$ cat config.mk
export PLATFORM = asap7
export DESIGN_NAME = oam_dma_controller
export DESIGN_NICKNAME = d
export VERILOG_FILES = /design/src/rtl/constants_pkg.sv /design/src/rtl/oam_dma_controller_dma_bus_mux.sv /design/src/rtl/oam_dma_controller.sv
export SDC_FILE = /design/constraint.sdc
export NUM_CORES = 1
export LEC_CHECK = 0
export ABC_AREA = 1
export BUFFER_PORTS_ARGS = -buffer_cell BUFx2_ASAP7_75t_R
export CAP_MARGIN = 10
export CORE_MARGIN = 0.75
export CORE_UTILIZATION = 49
export CORNER = TC
export DETAILED_ROUTE_END_ITERATION = 12
export PLACE_DENSITY = 0.76
export REMOVE_ABC_BUFFERS = 1
export SKIP_LAST_GASP = 1
export SLEW_MARGIN = 20
export SYNTH_ARGS = -nofsm -noshare
export SYNTH_HDL_FRONTEND = slang
export SYNTH_SLANG_ARGS = --single-unit
export TNS_END_PERCENT = 30
$ cat constraint.sdc
# times in ps, capacitances in fF
create_clock -name clk -period 373 [get_ports clk]
set_input_delay 18.65 -clock clk [delete_from_list [all_inputs] [get_ports clk]]
set_output_delay 18.65 -clock clk [all_outputs]
set_load 2 [all_outputs]
$ cat src/rtl/constants_pkg.sv
// Shared bus constants and the OAM DMA sequencer state type.
package constants_pkg;

  localparam logic [15:0] DMA_REG_ADDR = 16'hFF46;
  localparam logic [15:0] OAM_BASE     = 16'hFE00;
  localparam logic [15:0] HRAM_IO_BASE = 16'hFF00;

  typedef enum logic [1:0] {
    IDLE,
    START,
    XFER
  } oam_dma_state_t;

endpackage

$ cat src/rtl/oam_dma_controller_dma_bus_mux.sv
// Memory bus owner select and CPU blocking decode for the OAM DMA sequencer.
module dma_bus_mux
  import constants_pkg::*;
(
  input  oam_dma_state_t state,
  input  logic           restart,
  input  logic [7:0]     phase,
  input  logic [15:0]    src_address,
  input  logic [15:0]    dst_address,
  input  logic [7:0]     dma_byte,
  input  logic [15:0]    cpu_address,
  input  logic           cpu_RE,
  input  logic           cpu_WE,
  output logic [15:0]    mem_address,
  output logic           mem_RE,
  output logic           mem_WE,
  output logic [7:0]     mem_wdata,
  output logic           cpu_blocked
);

  logic cpu_access;
  logic hram_io;
  logic dma_active;

  assign cpu_access = cpu_RE | cpu_WE;
  assign hram_io    = (cpu_address >= HRAM_IO_BASE);
  // A restart cycle hands the bus back to the CPU so no partial slot access escapes.
  assign dma_active = (state == XFER) && !restart;
  assign mem_wdata  = dma_byte;

  always_comb begin
    mem_address = cpu_address;
    mem_RE      = cpu_RE;
    mem_WE      = cpu_WE;
    cpu_blocked = 1'b0;
    if (dma_active) begin
      if (phase < 8'd3) begin
        mem_RE      = 1'b0;
        mem_WE      = 1'b0;
        cpu_blocked = cpu_access;
        unique case (phase)
          8'd0: begin
            mem_address = src_address;
            mem_RE      = 1'b1;
          end
          8'd2: begin
            mem_address = dst_address;
            mem_WE      = 1'b1;
          end
          default: ;
        endcase
      end else if (!hram_io) begin
        mem_RE      = 1'b0;
        mem_WE      = 1'b0;
        cpu_blocked = cpu_access;
      end
    end
  end

endmodule

$ cat src/rtl/oam_dma_controller.sv
// OAM DMA sequencer: copies OAM_BYTES bytes from page {src,00} to FE00 and arbitrates the bus.
// Optional macro OAM_DMA_CONFLICT_COUNT_EN adds a saturating count of blocked CPU cycles.
module oam_dma_controller
  import constants_pkg::*;
#(
  parameter int unsigned BYTE_CYCLES = 4,
  parameter int unsigned START_DELAY = 4,
  parameter int unsigned OAM_BYTES   = 160
) (
  input  logic        clk,
  input  logic        rst,
  input  logic        dma_wr,
  input  logic [7:0]  dma_data,
  input  logic [15:0] cpu_address,
  input  logic        cpu_RE,
  input  logic        cpu_WE,
  output logic [15:0] mem_address,
  output logic        mem_RE,
  output logic        mem_WE,
  input  logic [7:0]  mem_rdata,
  output logic [7:0]  mem_wdata,
  output logic        cpu_blocked,
  output logic        busy,
  output logic        done
`ifdef OAM_DMA_CONFLICT_COUNT_EN
  ,
  output logic [15:0] conflict_count
`endif
);

  oam_dma_state_t state_q, state_d;
  logic [7:0] page_q, page_d;
  logic [7:0] index_q, index_d;
  logic [7:0] phase_q, phase_d;
  logic [7:0] data_q, data_d;
  logic       done_q, done_d;

  logic       slot_end;
  logic       last_slot;
  logic [7:0] src_page;

  assign slot_end  = (phase_q == 8'(BYTE_CYCLES - 1));
  assign last_slot = (index_q == 8'(OAM_BYTES - 1));
  // Pages E0-FF alias the echo region onto C0-DF.
  assign src_page  = (page_q >= 8'hE0) ? (page_q - 8'h20) : page_q;

  always_ff @(posedge clk) begin
    if (rst) begin
      state_q <= IDLE;
      page_q  <= 8'h00;
      index_q <= 8'h00;
      phase_q <= 8'h00;
      data_q  <= 8'h00;
      done_q  <= 1'b0;
    end else begin
      state_q <= state_d;
      page_q  <= page_d;
      index_q <= index_d;
      phase_q <= phase_d;
      data_q  <= data_d;
      done_q  <= done_d;
    end
  end

  always_comb begin
    state_d = state_q;
    page_d  = page_q;
    index_d = index_q;
    phase_d = phase_q;
    data_d  = data_q;
    done_d  = 1'b0;
    if (dma_wr) begin
      state_d = START;
      page_d  = dma_data;
      index_d = 8'h00;
      phase_d = 8'h00;
    end else begin
      unique case (state_q)
        IDLE: ;
        START: begin
          if (phase_q == 8'(START_DELAY - 1)) begin
            state_d = XFER;
            phase_d = 8'h00;
          end else begin
            phase_d = phase_q + 8'd1;
          end
        end
        XFER: begin
          if (phase_q == 8'd1) data_d = mem_rdata;
          if (slot_end) begin
            phase_d = 8'h00;
            if (last_slot) begin
              state_d = IDLE;
              done_d  = 1'b1;
            end else begin
              index_d = index_q + 8'd1;
            end
          end else begin
            phase_d = phase_q + 8'd1;
          end
        end
        default: state_d = IDLE;
      endcase
    end
  end

  assign busy = (state_q != IDLE);
  assign done = done_q;

  dma_bus_mux u_bus_mux (
    .state       (state_q),
    .restart     (dma_wr),
    .phase       (phase_q),
    .src_address ({src_page, index_q}),
    .dst_address ({OAM_BASE[15:8], index_q}),
    .dma_byte    (data_q),
    .cpu_address (cpu_address),
    .cpu_RE      (cpu_RE),
    .cpu_WE      (cpu_WE),
    .mem_address (mem_address),
    .mem_RE      (mem_RE),
    .mem_WE      (mem_WE),
    .mem_wdata   (mem_wdata),
    .cpu_blocked (cpu_blocked)
  );

`ifdef OAM_DMA_CONFLICT_COUNT_EN
  logic [15:0] conflict_q;

  always_ff @(posedge clk) begin
    if (rst || dma_wr) begin
      conflict_q <= 16'h0000;
    end else if (cpu_blocked && (conflict_q != 16'hFFFF)) begin
      conflict_q <= conflict_q + 16'd1;
    end
  end

  assign conflict_count = conflict_q;
`endif

endmodule
$ cat asap7_excerpts/config.mk
# Excerpt of asap7/config.mk
# A value set with ?= is a default, which the design's own settings replace.
export DONT_USE_CELLS          = *x1p*_ASAP7* *xp*_ASAP7*
export DONT_USE_CELLS          += SDF* ICG*
export PLACE_DENSITY ?= 0.60
export MIN_ROUTING_LAYER       ?= M2
export MIN_CLK_ROUTING_LAYER   ?= M4
export MAX_ROUTING_LAYER       ?= M7
$ cat asap7_excerpts/tech.lef
# Excerpt of asap7/lef/asap7_tech_1x_201209.lef
LAYER M2
  TYPE ROUTING ;
  DIRECTION HORIZONTAL ;
  WIDTH 0.018 ;
  PITCH 0.045 0.036 ;
END M2
LAYER M3
  TYPE ROUTING ;
  DIRECTION VERTICAL ;
  PITCH 0.036 ;
  WIDTH 0.018 ;
END M3
LAYER M4
  TYPE ROUTING ;
  DIRECTION HORIZONTAL ;
  PITCH 0.048 ;
  WIDTH 0.024 ;
END M4
LAYER M5
  TYPE ROUTING ;
  DIRECTION VERTICAL ;
  PITCH 0.048 ;
  WIDTH 0.024 ;
END M5
LAYER M6
  TYPE ROUTING ;
  DIRECTION HORIZONTAL ;
  PITCH 0.064 ;
  WIDTH 0.032 ;
END M6
LAYER M7
  TYPE ROUTING ;
  DIRECTION VERTICAL ;
  PITCH 0.064 ;
  WIDTH 0.032 ;
  TYPE ROUTING ;
  DIRECTION VERTICAL ;
END M7
# Excerpt of asap7/lef/asap7sc7p5t_28_R_1x_220121a.lef
SITE asap7sc7p5t
  CLASS CORE ;
  SIZE 0.054 BY 0.270 ;
END asap7sc7p5t
$ cat asap7_excerpts/setRC.tcl
# Excerpt of asap7/setRC.tcl
# Resistance in kohm and capacitance in fF, per um of wire. Final timing uses extracted values instead.
set_layer_rc -layer M2 -resistance 4.62311E-02 -capacitance 1.84542E-01
set_layer_rc -layer M3 -resistance 3.63251E-02 -capacitance 1.53955E-01
set_layer_rc -layer M4 -resistance 2.03083E-02 -capacitance 1.89434E-01
set_layer_rc -layer M5 -resistance 1.93005E-02 -capacitance 1.71593E-01
set_layer_rc -layer M6 -resistance 1.18619E-02 -capacitance 1.76146E-01
set_layer_rc -layer M7 -resistance 1.25311E-02 -capacitance 1.47030E-01
set_wire_rc -signal -resistance 3.23151E-02 -capacitance 1.73323E-01
set_wire_rc -clock -resistance 5.13971E-02 -capacitance 1.44549E-01
$ cat asap7_excerpts/cells.lib
/* Excerpt of the cell library that the flow read, with its values unchanged. Cells: for some kinds
   of gate, the type with the most total area after synthesis (run 1). Some cells of the worst setup
   path after synthesis (run 1) are included. Some of that path's arcs have their delay table, in
   full. All files have the units and conditions of the first. Other cells, attributes and tables
   are omitted. */
/* asap7/lib/NLDM/asap7sc7p5t_AO_RVT_TT_nldm_211120.lib.gz */
library (asap7sc7p5t_AO_RVT_TT_nldm_211120) {
  delay_model : table_lookup;
  capacitive_load_unit (1,ff);
  leakage_power_unit : "1pW";
  time_unit : "1ps";
  voltage_unit : "1V";
  nom_temperature : 25;
  nom_voltage : 0.7;
  operating_conditions (PVT_0P7V_25C) {
    process : 1;
    temperature : 25;
    voltage : 0.7;
  }
  lu_table_template (delay_template_7x7_x1) {
    variable_1 : input_net_transition;
    variable_2 : total_output_net_capacitance;
  }
  cell (AOI21x1_ASAP7_75t_R) {
    area : 0.11664;
    leakage_power () {
      value : 126.959;
    }
    pin (Y) {
      direction : output;
      function : "(!A1 * !B) + (!A2 * !B)";
      timing () {
        related_pin : "A2";
        timing_sense : negative_unate;
        timing_type : combinational;
        cell_rise (delay_template_7x7_x1) {
          index_1 ("5, 10, 20, 40, 80, 160, 320");
          index_2 ("0.36, 0.72, 1.44, 2.88, 5.76, 11.52, 23.04");
          values ( \
            "8.81627, 10.2534, 13.0825, 18.6841, 29.846, 52.1161, 96.6249", \
            "10.205, 11.6247, 14.4887, 20.0967, 31.2791, 53.5571, 98.0454", \
            "12.4691, 14.1163, 17.1697, 22.8172, 33.9947, 56.2696, 100.784", \
            "15.6743, 17.6764, 21.3561, 27.8388, 39.3208, 61.6117, 106.311", \
            "20.0445, 22.7222, 27.3163, 35.4464, 48.9634, 72.4076, 117.14", \
            "26.1347, 29.6034, 35.6474, 46.218, 63.007, 91.2883, 138.723", \
            "35.3782, 39.8761, 47.9934, 61.3944, 83.2175, 118.549, 175.997" \
          );
        }
      }
    }
    pin (A1) {
      direction : input;
      capacitance : 1.11252;
    }
    pin (A2) {
      direction : input;
      capacitance : 0.963289;
    }
    pin (B) {
      direction : input;
      capacitance : 1.13437;
    }
  }
}
/* asap7/lib/NLDM/asap7sc7p5t_INVBUF_RVT_TT_nldm_220122.lib.gz */
library (asap7sc7p5t_INVBUF_RVT_TT_nldm_211120) {
  lu_table_template (delay_template_7x7_x1) {
    variable_1 : input_net_transition;
    variable_2 : total_output_net_capacitance;
  }
  cell (INVx3_ASAP7_75t_R) {
    area : 0.0729;
    pin (Y) {
      direction : output;
      function : "!A";
      timing () {
        related_pin : "A";
        timing_sense : negative_unate;
        timing_type : combinational;
        cell_rise (delay_template_7x7_x1) {
          index_1 ("5, 10, 20, 40, 80, 160, 320");
          index_2 ("1.44, 2.88, 5.76, 11.52, 23.04, 46.08, 92.16");
          values ( \
            "5.67439, 7.67368, 11.4875, 19.1466, 34.3457, 64.7798, 125.608", \
            "7.34111, 9.49277, 13.3293, 20.9663, 36.239, 66.6244, 127.381", \
            "9.74644, 12.6132, 17.0909, 24.6852, 39.9343, 70.3694, 131.102", \
            "12.9711, 17.0825, 23.2044, 32.3012, 47.6313, 77.7937, 138.528", \
            "17.4145, 23.0968, 31.5099, 44.1466, 62.6598, 93.1157, 153.597", \
            "23.4806, 31.1677, 43.0006, 60.4669, 86.3194, 123.729, 184.515", \
            "31.9777, 42.3692, 58.5089, 82.7628, 118.345, 170.344, 244.917" \
          );
        }
      }
    }
    pin (A) {
      direction : input;
      capacitance : 1.76686;
    }
  }
}
/* asap7/lib/NLDM/asap7sc7p5t_OA_RVT_TT_nldm_211120.lib.gz */
library (asap7sc7p5t_OA_RVT_TT_nldm_211120) {
  cell (OA21x2_ASAP7_75t_R) {
    area : 0.10206;
    leakage_power () {
      value : 177.822;
    }
    pin (Y) {
      direction : output;
      function : "(A1 * B) + (A2 * B)";
    }
    pin (A1) {
      direction : input;
      capacitance : 0.554684;
    }
    pin (A2) {
      direction : input;
      capacitance : 0.584891;
    }
    pin (B) {
      direction : input;
      capacitance : 0.572654;
    }
  }
}
/* asap7/lib/NLDM/asap7sc7p5t_SEQ_RVT_TT_nldm_220123.lib */
library (asap7sc7p5t_SEQ_RVT_TT_nldm_220123) {
  cell (DFFHQNx1_ASAP7_75t_R) {
    area : 0.2916;
    leakage_power () {
      value : 229.737;
    }
    pin (QN) {
      direction : output;
      function : "IQN";
    }
    pin (CLK) {
      direction : input;
      capacitance : 0.474736;
    }
    pin (D) {
      direction : input;
      capacitance : 0.558822;
    }
    ff (IQN,IQNN) {
      clocked_on : "CLK";
      next_state : "!D";
    }
  }
}
/* asap7/lib/NLDM/asap7sc7p5t_SIMPLE_RVT_TT_nldm_211120.lib.gz */
library (asap7sc7p5t_SIMPLE_RVT_TT_nldm_211120) {
  cell (NAND2x1_ASAP7_75t_R) {
    area : 0.08748;
    leakage_power () {
      value : 91.2355;
    }
    pin (Y) {
      direction : output;
      function : "(!A) + (!B)";
    }
    pin (A) {
      direction : input;
      capacitance : 0.990183;
    }
    pin (B) {
      direction : input;
      capacitance : 0.990331;
    }
  }
}
# Word-level counts from Yosys, hierarchy flattened
# Cells that the tools add are included.
[totals]
regBits = 35
latchBits = 0
mem_bits_rw = 0
rom_bits = 0
inputBits = 37
output_inout_bits = 29
memories = 0
[classes]
addsub = 3
mul = 0
div = 0
order_cmp = 3
eq_ne = 13
shift = 0
muxes = 23
bitwise_logic = 6
n_reduce_logical = 13
[op_table]
columns = ["op", "n"]
rows = [
  ["$mux 16", 2],
  ["$pmux 16 s2", 1],
  ["$mux 8", 3],
  ["$add 8x1->8 const B", 2],
  ["$eq 8x2->1 const B", 2],
  ["$ge 16x16->1 const B", 1],
  ["$mux 1", 13],
  ["$ne 3x3->1 const B", 3],
  ["$eq 8x1->1 const B", 1],
  ["$eq 8x8->1 const B", 1],
  ["$ge 8x8->1 const B", 1],
  ["$logic_not 8->1", 1],
  ["$lt 8x2->1 const B", 1],
  ["$ne 2x2->1 const B", 4],
  ["$reduce_and 4->1", 2],
  ["$sub 8x6->8 const B", 1],
  ["$mux 2", 3],
  ["$pmux 2 s3", 1],
  ["$reduce_and 3->1", 2],
  ["$not 1->1", 5],
  ["$reduce_bool 2->1", 2],
  ["$reduce_or 2->1", 2],
  ["$reduce_or 4->1", 1],
  ["$eq 2x1->1 const B", 1],
  ["5 further kinds", 5],
]

# Longest topological paths before layout
# Gate-level depths: netlist (run 1).
[logic_depth]
ltp_word = 5
ltp_mapped = 8
ltp_nobuf = 8

# Cells and area by module
# Synthesis (run 1) repeated with hierarchy kept, for this count alone.
[hier_totals]
cells_unflattened = 385
area_unflattened_um2 = 45.023
[by_module_without_submodules]
columns = ["module", "instances", "cells_each", "area_each_um2", "seq_area_each_um2"]
rows = [
  ["oam_dma_controller", 1, 214, 27.002, 10.206],
  ["dma_bus_mux", 1, 171, 18.021, 0.000],
]

# Least setup slack after synthesis (run 1)
# No wires, ideal clock.
[synth_timing]
kind = "register to register"
startpoint = "reg index_q[0]"
endpoint = "reg index_q[0]"
setup_time_ps = 21.2
arrival_ps = 227.1
path_slack_ps = 124.6
path_stages_with_launch = 8
path_buffers = 0
period_less_slack_ps = 248.4
cell_sequence = "DFFHQNx1 -> NOR2x1 -> AND3x4 -> AOI21x1 -> NAND2x2 -> INVx3 -> NAND2x1 -> AOI21x1"
[synth_between]
elab_chain_cells = 3
word_cells_on_any_way = 4
cone_classes = "add/sub (1); eq/ne (1); bitwise (1); reduce/logical (1)"
[synth_lines]
columns = ["element", "line_no", "text"]
rows = [
  ["start, declared", "oam_dma_controller.sv:33", "logic [7:0] index_q, index_d;"],
  ["start signal, assigned", "oam_dma_controller.sv:58", "index_q <= index_d;"],
  ["branches (longest 3 deep; another with $add 8x1->8)", "-", ""],
]
# Several ways; the timed one is not identified.
# A chain may end at the register's enable or synchronous reset.

# Final worst setup path (run 1)
[layout_timing]
startpoint = "reg phase_q[4]"
endpoint = "out mem_address[6]"
[layout_between]
elab_chain_cells = 4
word_cells_on_any_way = 6
cone_classes = "order compare (1); eq/ne (1); mux (3); reduce/logical (1)"
[layout_lines]
columns = ["element", "line_no", "text"]
rows = [
  ["start, declared", "oam_dma_controller.sv:34", "logic [7:0] phase_q, phase_d;"],
  ["start signal, assigned", "oam_dma_controller.sv:59", "phase_q <= phase_d;"],
  ["branches (longest 2 deep; another with $lt 8x2->1)", "-", ""],
  ["$mux 16 (*)", "oam_dma_controller_dma_bus_mux.sv:37", "if (phase < 8'd3) begin"],
  ["$mux 16 (*)", "oam_dma_controller_dma_bus_mux.sv:36", "if (dma_active) begin"],
  ["end, declared", "oam_dma_controller.sv:17", "output logic [15:0] mem_address,"],
]
# Every way passes the cells marked *.

# Use of the excerpt's cells after synthesis (run 1)
[synth_cell_usage]
columns = ["cell_type", "n", "area_um2"]
rows = [
  ["DFFHQNx1", 35, 10.206],
  ["NAND2x1", 48, 4.199],
  ["OA21x2", 23, 2.347],
  ["AOI21x1", 20, 2.333],
  ["INVx3", 2, 0.146],
  ["types not in the excerpt (23)", 124, 11.533],
  ["total", 252, 30.764],
]

# Cell delays on the worst setup path before layout (run 1)
# No wires, ideal clock.
[synth_launch]
kind = "register to register"
launch_clock_arrival_ps = 0.0
[synth_arcs]
columns = ["cell_type", "arc", "edge_in_out", "in_slew_ps", "fanout", "load_cap_fF", "cell_delay_ps", "out_arrival_ps"]
rows = [
  ["DFFHQNx1", "CLK->QN", "rise->rise", 0.0, 5, 4.47, 65.3, 65.3],
  ["NOR2x1", "A->Y", "rise->fall", 50.2, 4, 3.03, 31.1, 96.4],
  ["AND3x4", "A->Y", "fall->fall", 33.9, 5, 4.85, 36.0, 132.4],
  ["AOI21x1", "A2->Y", "fall->rise", 15.4, 4, 3.63, 24.5, 156.9],
  ["NAND2x2", "A->Y", "rise->fall", 38.7, 6, 6.72, 22.7, 179.7],
  ["INVx3", "A->Y", "fall->rise", 28.5, 8, 7.91, 22.8, 202.4],
  ["NAND2x1", "B->Y", "rise->fall", 29.2, 1, 0.96, 12.6, 215.0],
  ["AOI21x1", "A2->Y", "fall->rise", 14.7, 1, 0.56, 12.1, 227.1],
]
[synth_capture]
arrival_ps = 227.1
required_time_ps = 351.8
path_slack_ps = 124.6

==> metrics.csv, run 1 <==
stage,metric,value,unit
cts,TritonCTS Buffers,5,
cts,Root Buffer,BUFx2,
grt,first-pass GRT wire length,946,um
sta,"Slew Viols, Final",0,
pwr,Max VDD drop,0.00156,V
worst_hold_path,Hold Path End,page_q[1]$_SDFFE_PP0P_,
grt,aggregate global routing overflow,0,
worst_setup_path,crit path kind,reg -> out,
routing,post-route antenna net violation count,0,
grt,vias in the first global route,2398,
layout,Reg area,10.2,um^2
sta,Worst-Margin Slew,117,ps
floorplanning,Core Footprint,61.7,um^2
synthesis,largest cells by area after synthesis,"DFFHQNx1 (33%), NAND2x1 (14%), OA21x2 (7.6%), AOI21x1 (7.6%), OAI21x1 (7.2%)",
routing,WL/cell,1.37,um
cts,Bufs on Longest Clock Path,2,
pwr,Pleak,34.7,nW
worst_setup_path,R2R Path End,index_q[0]$_SDFFE_PP0P_,
sta,worst rel slew slack,63.5,%
floorplanning,Top Ports,66,
outcome,outcome,"complete, no violations",
sta,total negative setup slack,0,ps
layout,area delta synth->final,28.7,%
layout,diode count,0,
placed_design,PortBufs,65,
layout,Multi-input gate area,18.1,um^2
routing,Vias per Instance,5.94,
layout,share of post-route cells with drive strength above 1,45.0,%
sta,RSZ-0062 raised after global routing,no,
floorplanning,Die Ht,9.42,um
synthesis,Mean Syn Cell Area,0.122,um^2
pwr,Power Density,5570,mW/mm^2
synthesis,post-synth top area cell,DFFHQNx1,
worst_hold_path,worst hold path depth,3,
floorplanning,DIE AREA,88.8,um^2
cts,CTS tree,built,
flow_run,maxcap violations,0,
worst_setup_path,endpoint class of the critical path,output pin,
synthesis,share of Yosys cell area claimed by the top area cell type,33.2,%
placed_design,Final HPWL DP,404,um
worst_hold_path,worst hold path class,in -> reg,
synthesis,cell count after synthesis,252,
sta,fmax,2810,MHz
sta,minimum clock period,356,ps
synthesis,Synth Warn #,1,
cts,"CTS clk-pin slew, worst paths",34,ps
sta,Final Hold Vio Count,0,
worst_setup_path,worst path arrival time,337,ps
floorplanning,Initial Util,49.8,%
worst_setup_path,Crit path required time,354,ps
cts,clk sinks,35,
sta,Final period util,95.3,%
cts,Clock Latency Late Sink,53,ps
sta,count of final setup violators,0,
worst_setup_path,R2R Path Start,phase_q[1]$_SDFFE_PP0P_,
worst_setup_path,Reg2Reg Depth,7,
routing,Iteration-0 DRC Markers,21,
layout,Post-Layout Cell Count,407,
synthesis,synthesized flop and latch total,35,
floorplanning,Placement Rows,29,
layout,fill count,357,
grt,gr usage total,8.19,%
worst_setup_path,CP Max Fanout,31,
sta,Worst Skew,4.70,ps
routing,WL final,559,um
placed_design,RePlAce Congestion,0.540,
worst_setup_path,R2R Setup Slk,87,ps
floorplanning,DIE WIDTH,9.42,um
cts,H-tree depth,2,
grt,largest net degree at the start of global routing,32,
synthesis,sequential share of the synthesized area,33.2,%
worst_setup_path,Worst setup SP type,register,
layout,Nets,385,
routing,via count,2416,
worst_hold_path,HP Start,dma_data[1],
placed_design,placed insts,369,
routing,drt pass-1 iters,2,
synthesis,Syn Std Cell Area,30.8,um^2
synthesis,Netlist cell types,28,
routing,DRC viols,0,
[cells by family after synthesis]
group / synth area share [%]
flops: 33.2
simple gates: 28.5
buf+inv: 7.87
compound gates: 26.3
xor+xnor: 4.17
[worst max-delay path: stages, from the launching register on]
cell and delay (ps):
DFFHQNx1 68, AND4x2 43, NAND2x2 20, OR3x2 37, BUFx5 45, NAND2x1 26, OAI21x1 13, BUFx2 25
[worst max path at each step]
stage	startpoint	slack, ps	cells past startpoint	end
3_3_place_gp	state_q[1]$_SDFFE_PP0P_	66	8	mem_address[6]
6_report	phase_q[4]$_SDFFE_PP0P_	17	7	mem_address[6]
3_5_place_dp	state_q[1]$_SDFFE_PP0P_	63	8	mem_address[6]
2_1_floorplan	state_q[1]$_SDFFE_PP0P_	86	6	mem_address[0]
4_1_cts	state_q[1]$_SDFFE_PP0P_	0.9	8	mem_address[6]
5_1_grt	phase_q[4]$_SDFFE_PP0P_	1	7	mem_address[12]
[cells in the final DEF (no fill, tap or decap), types with 2 or more instances in the layout]
cell type,instances
BUFx2,99
NAND2x1,48
DFFHQNx1,35
INVx1,33
OA21x2,23
AOI21x1,20
OAI21x1,19
NOR2x1,11
XOR2x2,8
AO21x1,7
AND3x1,7
OA211x2,5
AND2x2,4
OR3x1,4
AND4x1,4
NAND2x2,3
INVx3,3
AND3x4,2
NOR3x1,2
BUFx3,2
[power breakdown]
part,total (mW),internal [mW],switching [mW]
sequential,0.114,0.112,0.00193
clock,0.0696,0.0308,0.0388
combinational,0.0367,0.0201,0.0166
[layer usage]
metal / global-route usage [%] / up-vias / routed length [um]
M2: 17.0 / 1258 / 209
M5: 3.07 / 0 / 25
M1: - / 1011 / -
M6: 0 / 0 / 0
M3: 16.8 / 104 / 280
M7: 0 / - / 0
M4: 2.80 / 43 / 42
[state kept, by name, indices dropped and copies added, names as in the netlist]
signal and count:
data_q 8, state_q 2, phase_q 8, index_q 8, page_q 8, done 1
[Yosys cell counts]
cell      number
NOR2x1        11
AND2x2         4
OA211x2        5
AOI21x1       20
INVx1         33
BUFx3          3
BUFx6f         2
AND4x1         4
INVx2          1
XOR2x2         8
OA21x2        23
DFFHQNx1      35
BUFx2          3
INVx3          2
NOR3x1         2
NOR2x2         1
NAND2x1       48
AND3x4         2
AND3x1         7
NAND2x2        3
OAI21x1       19
OR4x1          1
AND4x2         1
OR3x1          4
AO21x1         7
NAND3x1        1
OR3x2          1
OR2x2          1
[stage by stage]
step	util, %	setup slack, ps	hold WS, ps	instance area [um^2]	power, mW
finish	64.1	17.4	10.1	39.6	0.220
global route	64.1	1.12	4.71	39.6	0.227
CTS	63.7	0.856	0.315	39.3	0.221
detailed placement	59.3	62.7	46.1	36.6	0.151
global placement	59.3	65.8	45.9	36.6	0.150
floorplan	-	86.0	13.4	30.0	0.137
[what timing repair did]
item / 4_1_cts / 5_1_grt
cloned: 0 / 0
setup endpoints to repair: 7 / 16
setup buffers: 0 / 1
resized for setup: 1 / 2
hold buffers: 27 / 2
pin swaps: 0 / 0
hold endpoints to repair: 18 / 2
[area by class of cell]
type / count / area share [%]
clock buffer: 7 / 1.73
timing repair buffer: 97 / 18.0
sequential: 35 / 25.8
inverter: 36 / 4.16
clock inverter: 1 / 0.184
multi-input combinational: 173 / 45.8
tap: 58 / 4.27
Power figures use the tool's default switching activity.
==> run 2, diff against run 1 <==
Settings changed: CORE_ASPECT_RATIO from default to 0.5, CORE_UTILIZATION 49 to 50, PLACE_DENSITY 0.76 to 0.77.
==> run 2 against run 1 <==
Effect of this change:
- sequential cell count unchanged
- largest power group unchanged
- highest routed layer unchanged
- clock power is 43% higher
- count of clock-buffer cells in the layout did not move
- register-to-register slack got worse by 2 ps
- critical path type unchanged
- final cell count decreased by 4.7%
- total power rose by 14%
==> metrics.csv, run 2 (same netlist as run 1, synthesis figures left out) <==
stage,metric,value,unit,change
outcome,outcome,"complete, no violations",,
routing,post-route antenna net violation count,0,,unchanged
grt,first-pass GRT wire length,996,um,+5.3%
flow_run,maxcap violations,0,,unchanged
routing,M3 WL,286,um,+2.1%
routing,Iteration-0 DRC Markers,19,,-9.5%
cts,H-tree depth,2,,unchanged
cts,Bufs on Longest Clock Path,2,,unchanged
sta,count of final setup violators,0,,unchanged
worst_setup_path,crit path kind,reg -> out,,
sta,Worst Skew,2.76,ps,-1.94 ps
grt,vias in the first global route,2411,,+0.54%
routing,M4 routed WL,48,um,+14%
pwr,clock power share,39.7,%,+8.1 points
sta,"Slew Viols, Final",0,,unchanged
layout,share of post-route cells with drive strength above 1,44.8,%,-0.16 points
sta,Worst-Margin Slew,116,ps,-0.847 ps
routing,Vias per Instance,6.22,,+4.8%
cts,# resized after CTS,0,,-1
grt,largest net degree at the start of global routing,18,,-44%
pwr,total power,0.250,mW,+14%
worst_hold_path,worst hold path class,in -> reg,,
routing,drt pass-1 iters,3,,+1
routing,via count,2413,,-0.12%
layout,fin util,65.8,%,+1.7 points
floorplanning,Top Ports,66,,unchanged
layout,Post-Layout Cell Count,388,,-4.7%
placed_design,Final HPWL DP,445,um,+9.9%
layout,diode count,0,,unchanged
pwr,Pleak,35.1,nW,+1.3%
worst_setup_path,"Largest stage delay, worst path",69,ps,about the same
routing,wl on M2,228,um,+9.1%
floorplanning,Core Footprint,59.8,um^2,-3.2%
sta,Final Hold Vio Count,0,,unchanged
worst_setup_path,R2R Setup Slk,85,ps,-2 ps
worst_setup_path,endpoint class of the critical path,output pin,,
cts,clk sinks,35,,unchanged
sta,minimum clock period,352,ps,-3.73 ps
grt,gr usage total,8.40,%,+0.22 points
cts,Clock Latency Late Sink,56,ps,+3 ps
routing,DRC viols,0,,unchanged
floorplanning,Placement Rows,20,,-31%
worst_setup_path,Slowest cell on crit path,DFFHQNx1,,
cts,Root Buffer,BUFx4,,
pwr,Reg power frac,45.7,%,-6.1 points
worst_setup_path,worst path arrival time,333,ps,-4 ps
cts,CTS tree,built,,
sta,fin worst setup slack,21.1,ps,+3.73 ps
sta,total negative setup slack,0,ps,unchanged
floorplanning,Die Ht,7.05,um,-25%
floorplanning,DIE WIDTH,12.6,um,+34%
floorplanning,DIE AREA,88.7,um^2,about the same
pwr,Comb pwr share,14.7,%,-2.0 points
layout,"commonest non-fill, non-tap cell in the layout",BUFx2,,
placed_design,placed insts,351,,-4.9%
layout,area delta synth->final,27.9,%,
layout,final instance area,39.4,um^2,-0.59%
routing,WL/cell,1.52,um,+11%
sta,RSZ-0062 raised after global routing,no,,
cts,"CTS clk-pin slew, worst paths",24,ps,-10 ps
sta,worst rel slew slack,63.7,%,+0.26 points
placed_design,PortBufs,65,,unchanged
placed_design,placed inst area,36.1,um^2,-1.4%
layout,"commonest non-fill, non-tap cells in the layout","BUFx2 (94), NAND2x1 (48), DFFHQNx1 (35), INVx1 (33), OA21x2 (23)",,
worst_setup_path,Crit path required time,354,ps,about the same
pwr,Pint,0.190,mW,+16%
placed_design,RePlAce Congestion,0.550,,+1.8%
pwr,switch share,24.2,%,-1.8 points
worst_setup_path,Worst setup SP type,register,,
sta,Hold WS,9.65,ps,-0.452 ps
worst_setup_path,CP Max Fanout,17,,-45%
worst_setup_path,most frequent CP cell,INVx1,,
layout,Nets,384,,-0.26%
pwr,Max VDD drop,0.00480,V,+210%
cts,TritonCTS Buffers,5,,unchanged
sta,fmax,2840,MHz,+1.1%
sta,Final period util,94.3,%,-1.0 points
layout,fill count,311,,-13%
pwr,sw power,0.0607,mW,+5.9%
floorplanning,Initial Util,51.5,%,+1.6 points
pwr,Power Density,6370,mW/mm^2,+14%
placed_design,Placement Setup Slack,86.2,ps,+23.6 ps
routing,WL final,591,um,+5.7%
grt,aggregate global routing overflow,0,,unchanged
worst_setup_path,critical-path cell list,"INVx1, AND3x4, INVx1, OR3x2, BUFx3, NAND2x1, OAI21x1, BUFx2",,
[run 2: area by class of cell]
type,count,area [um^2],share of cell area (%)
Timing Repair Buffer,96,7.03,17.9
Multi-Input combinational cell,173,18.1,46.1
Sequential cell,35,10.2,25.9
Inverter,36,1.65,4.19
Clock buffer,7,1.06,2.70
Tap cell,40,1.17,2.96
Clock inverter,1,0.102,0.259
[run 2: per-layer routing]
metal / vias to the layer above / part of all wire (%) / track usage [%]
M6: 0 / 0 / 0
M3: 118 / 48 / 17.3
M4: 47 / 8.1 / 3.42
M1: 1009 / - / -
M5: 0 / 4.9 / 3.16
M7: - / 0 / 0
M2: 1239 / 39 / 17.2
[run 2: timing repair]
item	4_1_cts	5_1_grt
setup buffers	0	0
hold endpoints to repair	18	9
hold buffers	20	9
[run 2: power groups by stage]
stage          registers [mW]  clock network (mW)  logic (mW)
2_1_floorplan           0.119                   0      0.0181
3_3_place_gp            0.119                   0      0.0314
3_5_place_dp            0.119                   0      0.0316
4_1_cts                 0.114               0.101      0.0352
5_1_grt                 0.114               0.104      0.0386
6_report                0.114              0.0994      0.0368
[run 2: worst paths after layout]
check,cells past startpoint,from,to
max reg2reg,7,phase_q[1]$_SDFFE_PP0P_,index_q[0]$_SDFFE_PP0P_
min reg2reg,1,phase_q[3]$_SDFFE_PP0P_,phase_q[3]$_SDFFE_PP0P_
min,3,dma_data[5],page_q[5]$_SDFFE_PP0P_
max,8,state_q[1]$_SDFFE_PP0P_,mem_address[0]
[run 2: critical path: cells and delay by family, from the launching register on]
kind	cells	cell delay (ps)
compound gates	1	13
flops	1	69
buf+inv	4	96
simple gates	3	92
==> run 3, diff against run 2 <==
--- a/config.mk
+++ b/config.mk
@@ -16,2 +16,3 @@
 export PLACE_DENSITY = 0.77
+export RECOVER_POWER = 100
 export REMOVE_ABC_BUFFERS = 1
--- a/constraint.sdc
+++ b/constraint.sdc
@@ -4,2 +4,2 @@
 set_output_delay 18.65 -clock clk [all_outputs]
-set_load 2 [all_outputs]
+set_load 0.5 [all_outputs]
==> run 3 against run 2 <==
Effect of this change:
- clock skew up 0.62 ps
- largest cell class unchanged
- count of clock-buffer cells in the layout is 1 lower
- setup slack better by 2.6 ps
- total power fell by 4.0%
- final cell count is 1.0% lower
- critical path depth is 1 lower
- sequential cell count is the same
- hold slack got worse by 7.6 ps
- sequential power about the same
- first-iteration DRC count rose to 2.9 times the previous value
- design area shrank 1.4%
- combinational power decreased by 6.3%
==> metrics.csv, run 3 (same netlist as run 1, synthesis figures left out) <==
stage,metric,value,unit,change
worst_setup_path,R2R Setup Slk,27,ps,-58 ps
layout,Post-Layout Cell Count,384,,-1.0%
worst_setup_path,Crit path required time,354,ps,about the same
grt,gr usage total,8.60,%,+0.20 points
cts,CTS tree,built,,
placed_design,placed insts,349,,-0.57%
worst_setup_path,endpoint class of the critical path,output pin,,
cts,H-tree depth,2,,unchanged
grt,aggregate global routing overflow,0,,unchanged
cts,Root Buffer,BUFx4,,
sta,total negative setup slack,0,ps,unchanged
placed_design,Placement Setup Slack,48.1,ps,-38.1 ps
sta,"Slew Viols, Final",0,,unchanged
floorplanning,Top Ports,66,,unchanged
worst_setup_path,Reg2Reg Depth,7,,unchanged
routing,wl on M2,232,um,+1.8%
floorplanning,DIE AREA,88.7,um^2,unchanged
cts,Clock Latency Late Sink,55,ps,about the same
sta,Hold WS,2.06,ps,-7.59 ps
grt,vias in the first global route,2514,,+4.3%
cts,"CTS clk-pin slew, worst paths",23,ps,about the same
routing,post-route antenna net violation count,0,,unchanged
sta,Final Hold Vio Count,0,,unchanged
sta,worst rel slew slack,55.9,%,-7.8 points
pwr,Max VDD drop,0.00478,V,-0.49%
sta,fin worst setup slack,23.7,ps,+2.57 ps
worst_setup_path,Worst setup SP type,register,,
floorplanning,DIE WIDTH,12.6,um,unchanged
worst_setup_path,R2R Path Start,phase_q[1]$_SDFFE_PP0P_,,
cts,TritonCTS Buffers,5,,unchanged
placed_design,RePlAce Congestion,0.555,,+0.98%
pwr,Pleak,34.3,nW,-2.3%
cts,Bufs on Longest Clock Path,2,,unchanged
worst_setup_path,Critical Path End,mem_address[5],,
worst_hold_path,HP Start,dma_data[7],,
flow_run,maxcap violations,0,,unchanged
pwr,total power,0.241,mW,-4.0%
floorplanning,Core Footprint,59.8,um^2,unchanged
layout,area delta synth->final,26.2,%,
routing,M4 routed WL,59,um,+23%
floorplanning,Placement Rows,20,,unchanged
sta,minimum clock period,349,ps,-2.57 ps
floorplanning,Die Ht,7.05,um,unchanged
sta,Final period util,93.7,%,-0.69 points
layout,"commonest non-fill, non-tap cell in the layout",BUFx2,,
routing,DRC viols,0,,unchanged
layout,"commonest non-fill, non-tap cells in the layout","BUFx2 (92), NAND2x1 (50), DFFHQNx1 (35), INVx1 (34), OA21x2 (23)",,
layout,share of post-route cells with drive strength above 1,43.0,%,-1.8 points
floorplanning,Initial Util,51.5,%,unchanged
worst_setup_path,critical path launch point,state_q[1]$_SDFFE_PP0P_,,
cts,# Post-CTS Setup Buffers,0,,unchanged
sta,fmax,2860,MHz,+0.74%
routing,Iteration-0 DRC Markers,55,,+36
layout,final instance area,38.8,um^2,-1.4%
sta,RSZ-0062 raised after global routing,no,,
pwr,Power Density,6200,mW/mm^2,-2.6%
routing,WL/cell,1.61,um,+5.8%
layout,fin util,64.9,%,-0.90 points
sta,Worst-Margin Slew,141,ps,+25.1 ps
routing,M3 WL,300,um,+4.9%
layout,diode count,0,,unchanged
layout,Nets,381,,-0.78%
routing,WL final,619,um,+4.7%
worst_setup_path,CP Max Fanout,16,,-1
placed_design,placed inst area,35.9,um^2,-0.48%
cts,clk sinks,35,,unchanged
layout,fill count,321,,+3.2%
sta,count of final setup violators,0,,unchanged
worst_hold_path,worst hold path class,in -> reg,,
worst_setup_path,R2R Path End,index_q[1]$_SDFFE_PP0P_,,
grt,largest net degree at the start of global routing,32,,+14
grt,first-pass GRT wire length,1020,um,+2.0%
worst_setup_path,crit path kind,reg -> out,,
placed_design,PortBufs,65,,unchanged
routing,drt pass-1 iters,4,,+1
placed_design,Final HPWL DP,450,um,+1.3%
outcome,outcome,"complete, no violations",,
worst_setup_path,worst path arrival time,331,ps,-3 ps
routing,via count,2499,,+3.6%
routing,Vias per Instance,6.51,,+4.6%
sta,Worst Skew,3.38,ps,+0.618 ps
[run 3: changes by cell type in the layout (fill, tap and decap cells not counted), moves of 2 or more]
| cell | previous run | this run |
|---|---|---|
| NAND2x2 | 3 | 1 |
| NAND2x1 | 48 | 50 |
| BUFx3 | 2 | 0 |
| BUFx2 | 94 | 92 |
[run 3: cell type report]
cell class	instances	area (um^2)	area share (%)
Clock buffer	6	0.948	2.44
Clock inverter	1	0.0729	0.188
Inverter	36	1.62	4.17
Multi-Input combinational cell	174	18.1	46.6
Sequential cell	35	10.2	26.3
Tap cell	40	1.17	3.01
Timing Repair Buffer	92	6.71	17.3
[run 3: routing by layer]
metal | share of wire, % | global-route usage, %
M5 | 4.4 | 3.31
M4 | 9.5 | 3.29
M7 | 0 | 0
M2 | 37 | 17.7
M6 | 0 | 0
M3 | 48 | 17.7
[run 3: power by group]
| part | internal, mW | switching, mW |
|---|---|---|
| Combinational | 0.0196 | 0.0149 |
| Sequential | 0.112 | 0.00194 |
| Clock | 0.0520 | 0.0396 |
| Total | 0.184 | 0.0564 |
[run 3: worst min path at each step]
stage                               to  slack, ps  cells past startpoint
2_1_floorplan  state_q[0]$_SDFFE_PP0P_         13                      1
3_3_place_gp    data_q[0]$_SDFFE_PP0P_         46                      2
3_5_place_dp    data_q[0]$_SDFFE_PP0P_         46                      2
4_1_cts         data_q[3]$_SDFFE_PP0P_        0.1                      3
5_1_grt         page_q[7]$_SDFFE_PP0P_        0.1                      3
6_report        page_q[7]$_SDFFE_PP0P_          2                      3
[run 3: repair_timing]
item | CTS | global route
hold buffers | 18 | 9
hold endpoints to repair | 18 | 9
setup endpoints to repair | 16 | 16
gates resized for setup | 1 | 0
cloned | 0 | 1
pin swaps | 0 | 1
[run 3: critical path, cell delays in order, from the launching register on]
cell	delay, ps
DFFHQNx1	69
INVx1	26
AND3x4	33
INVx1	13
OR3x4	67
NAND2x1	25
OAI21x1	13
BUFx2	22
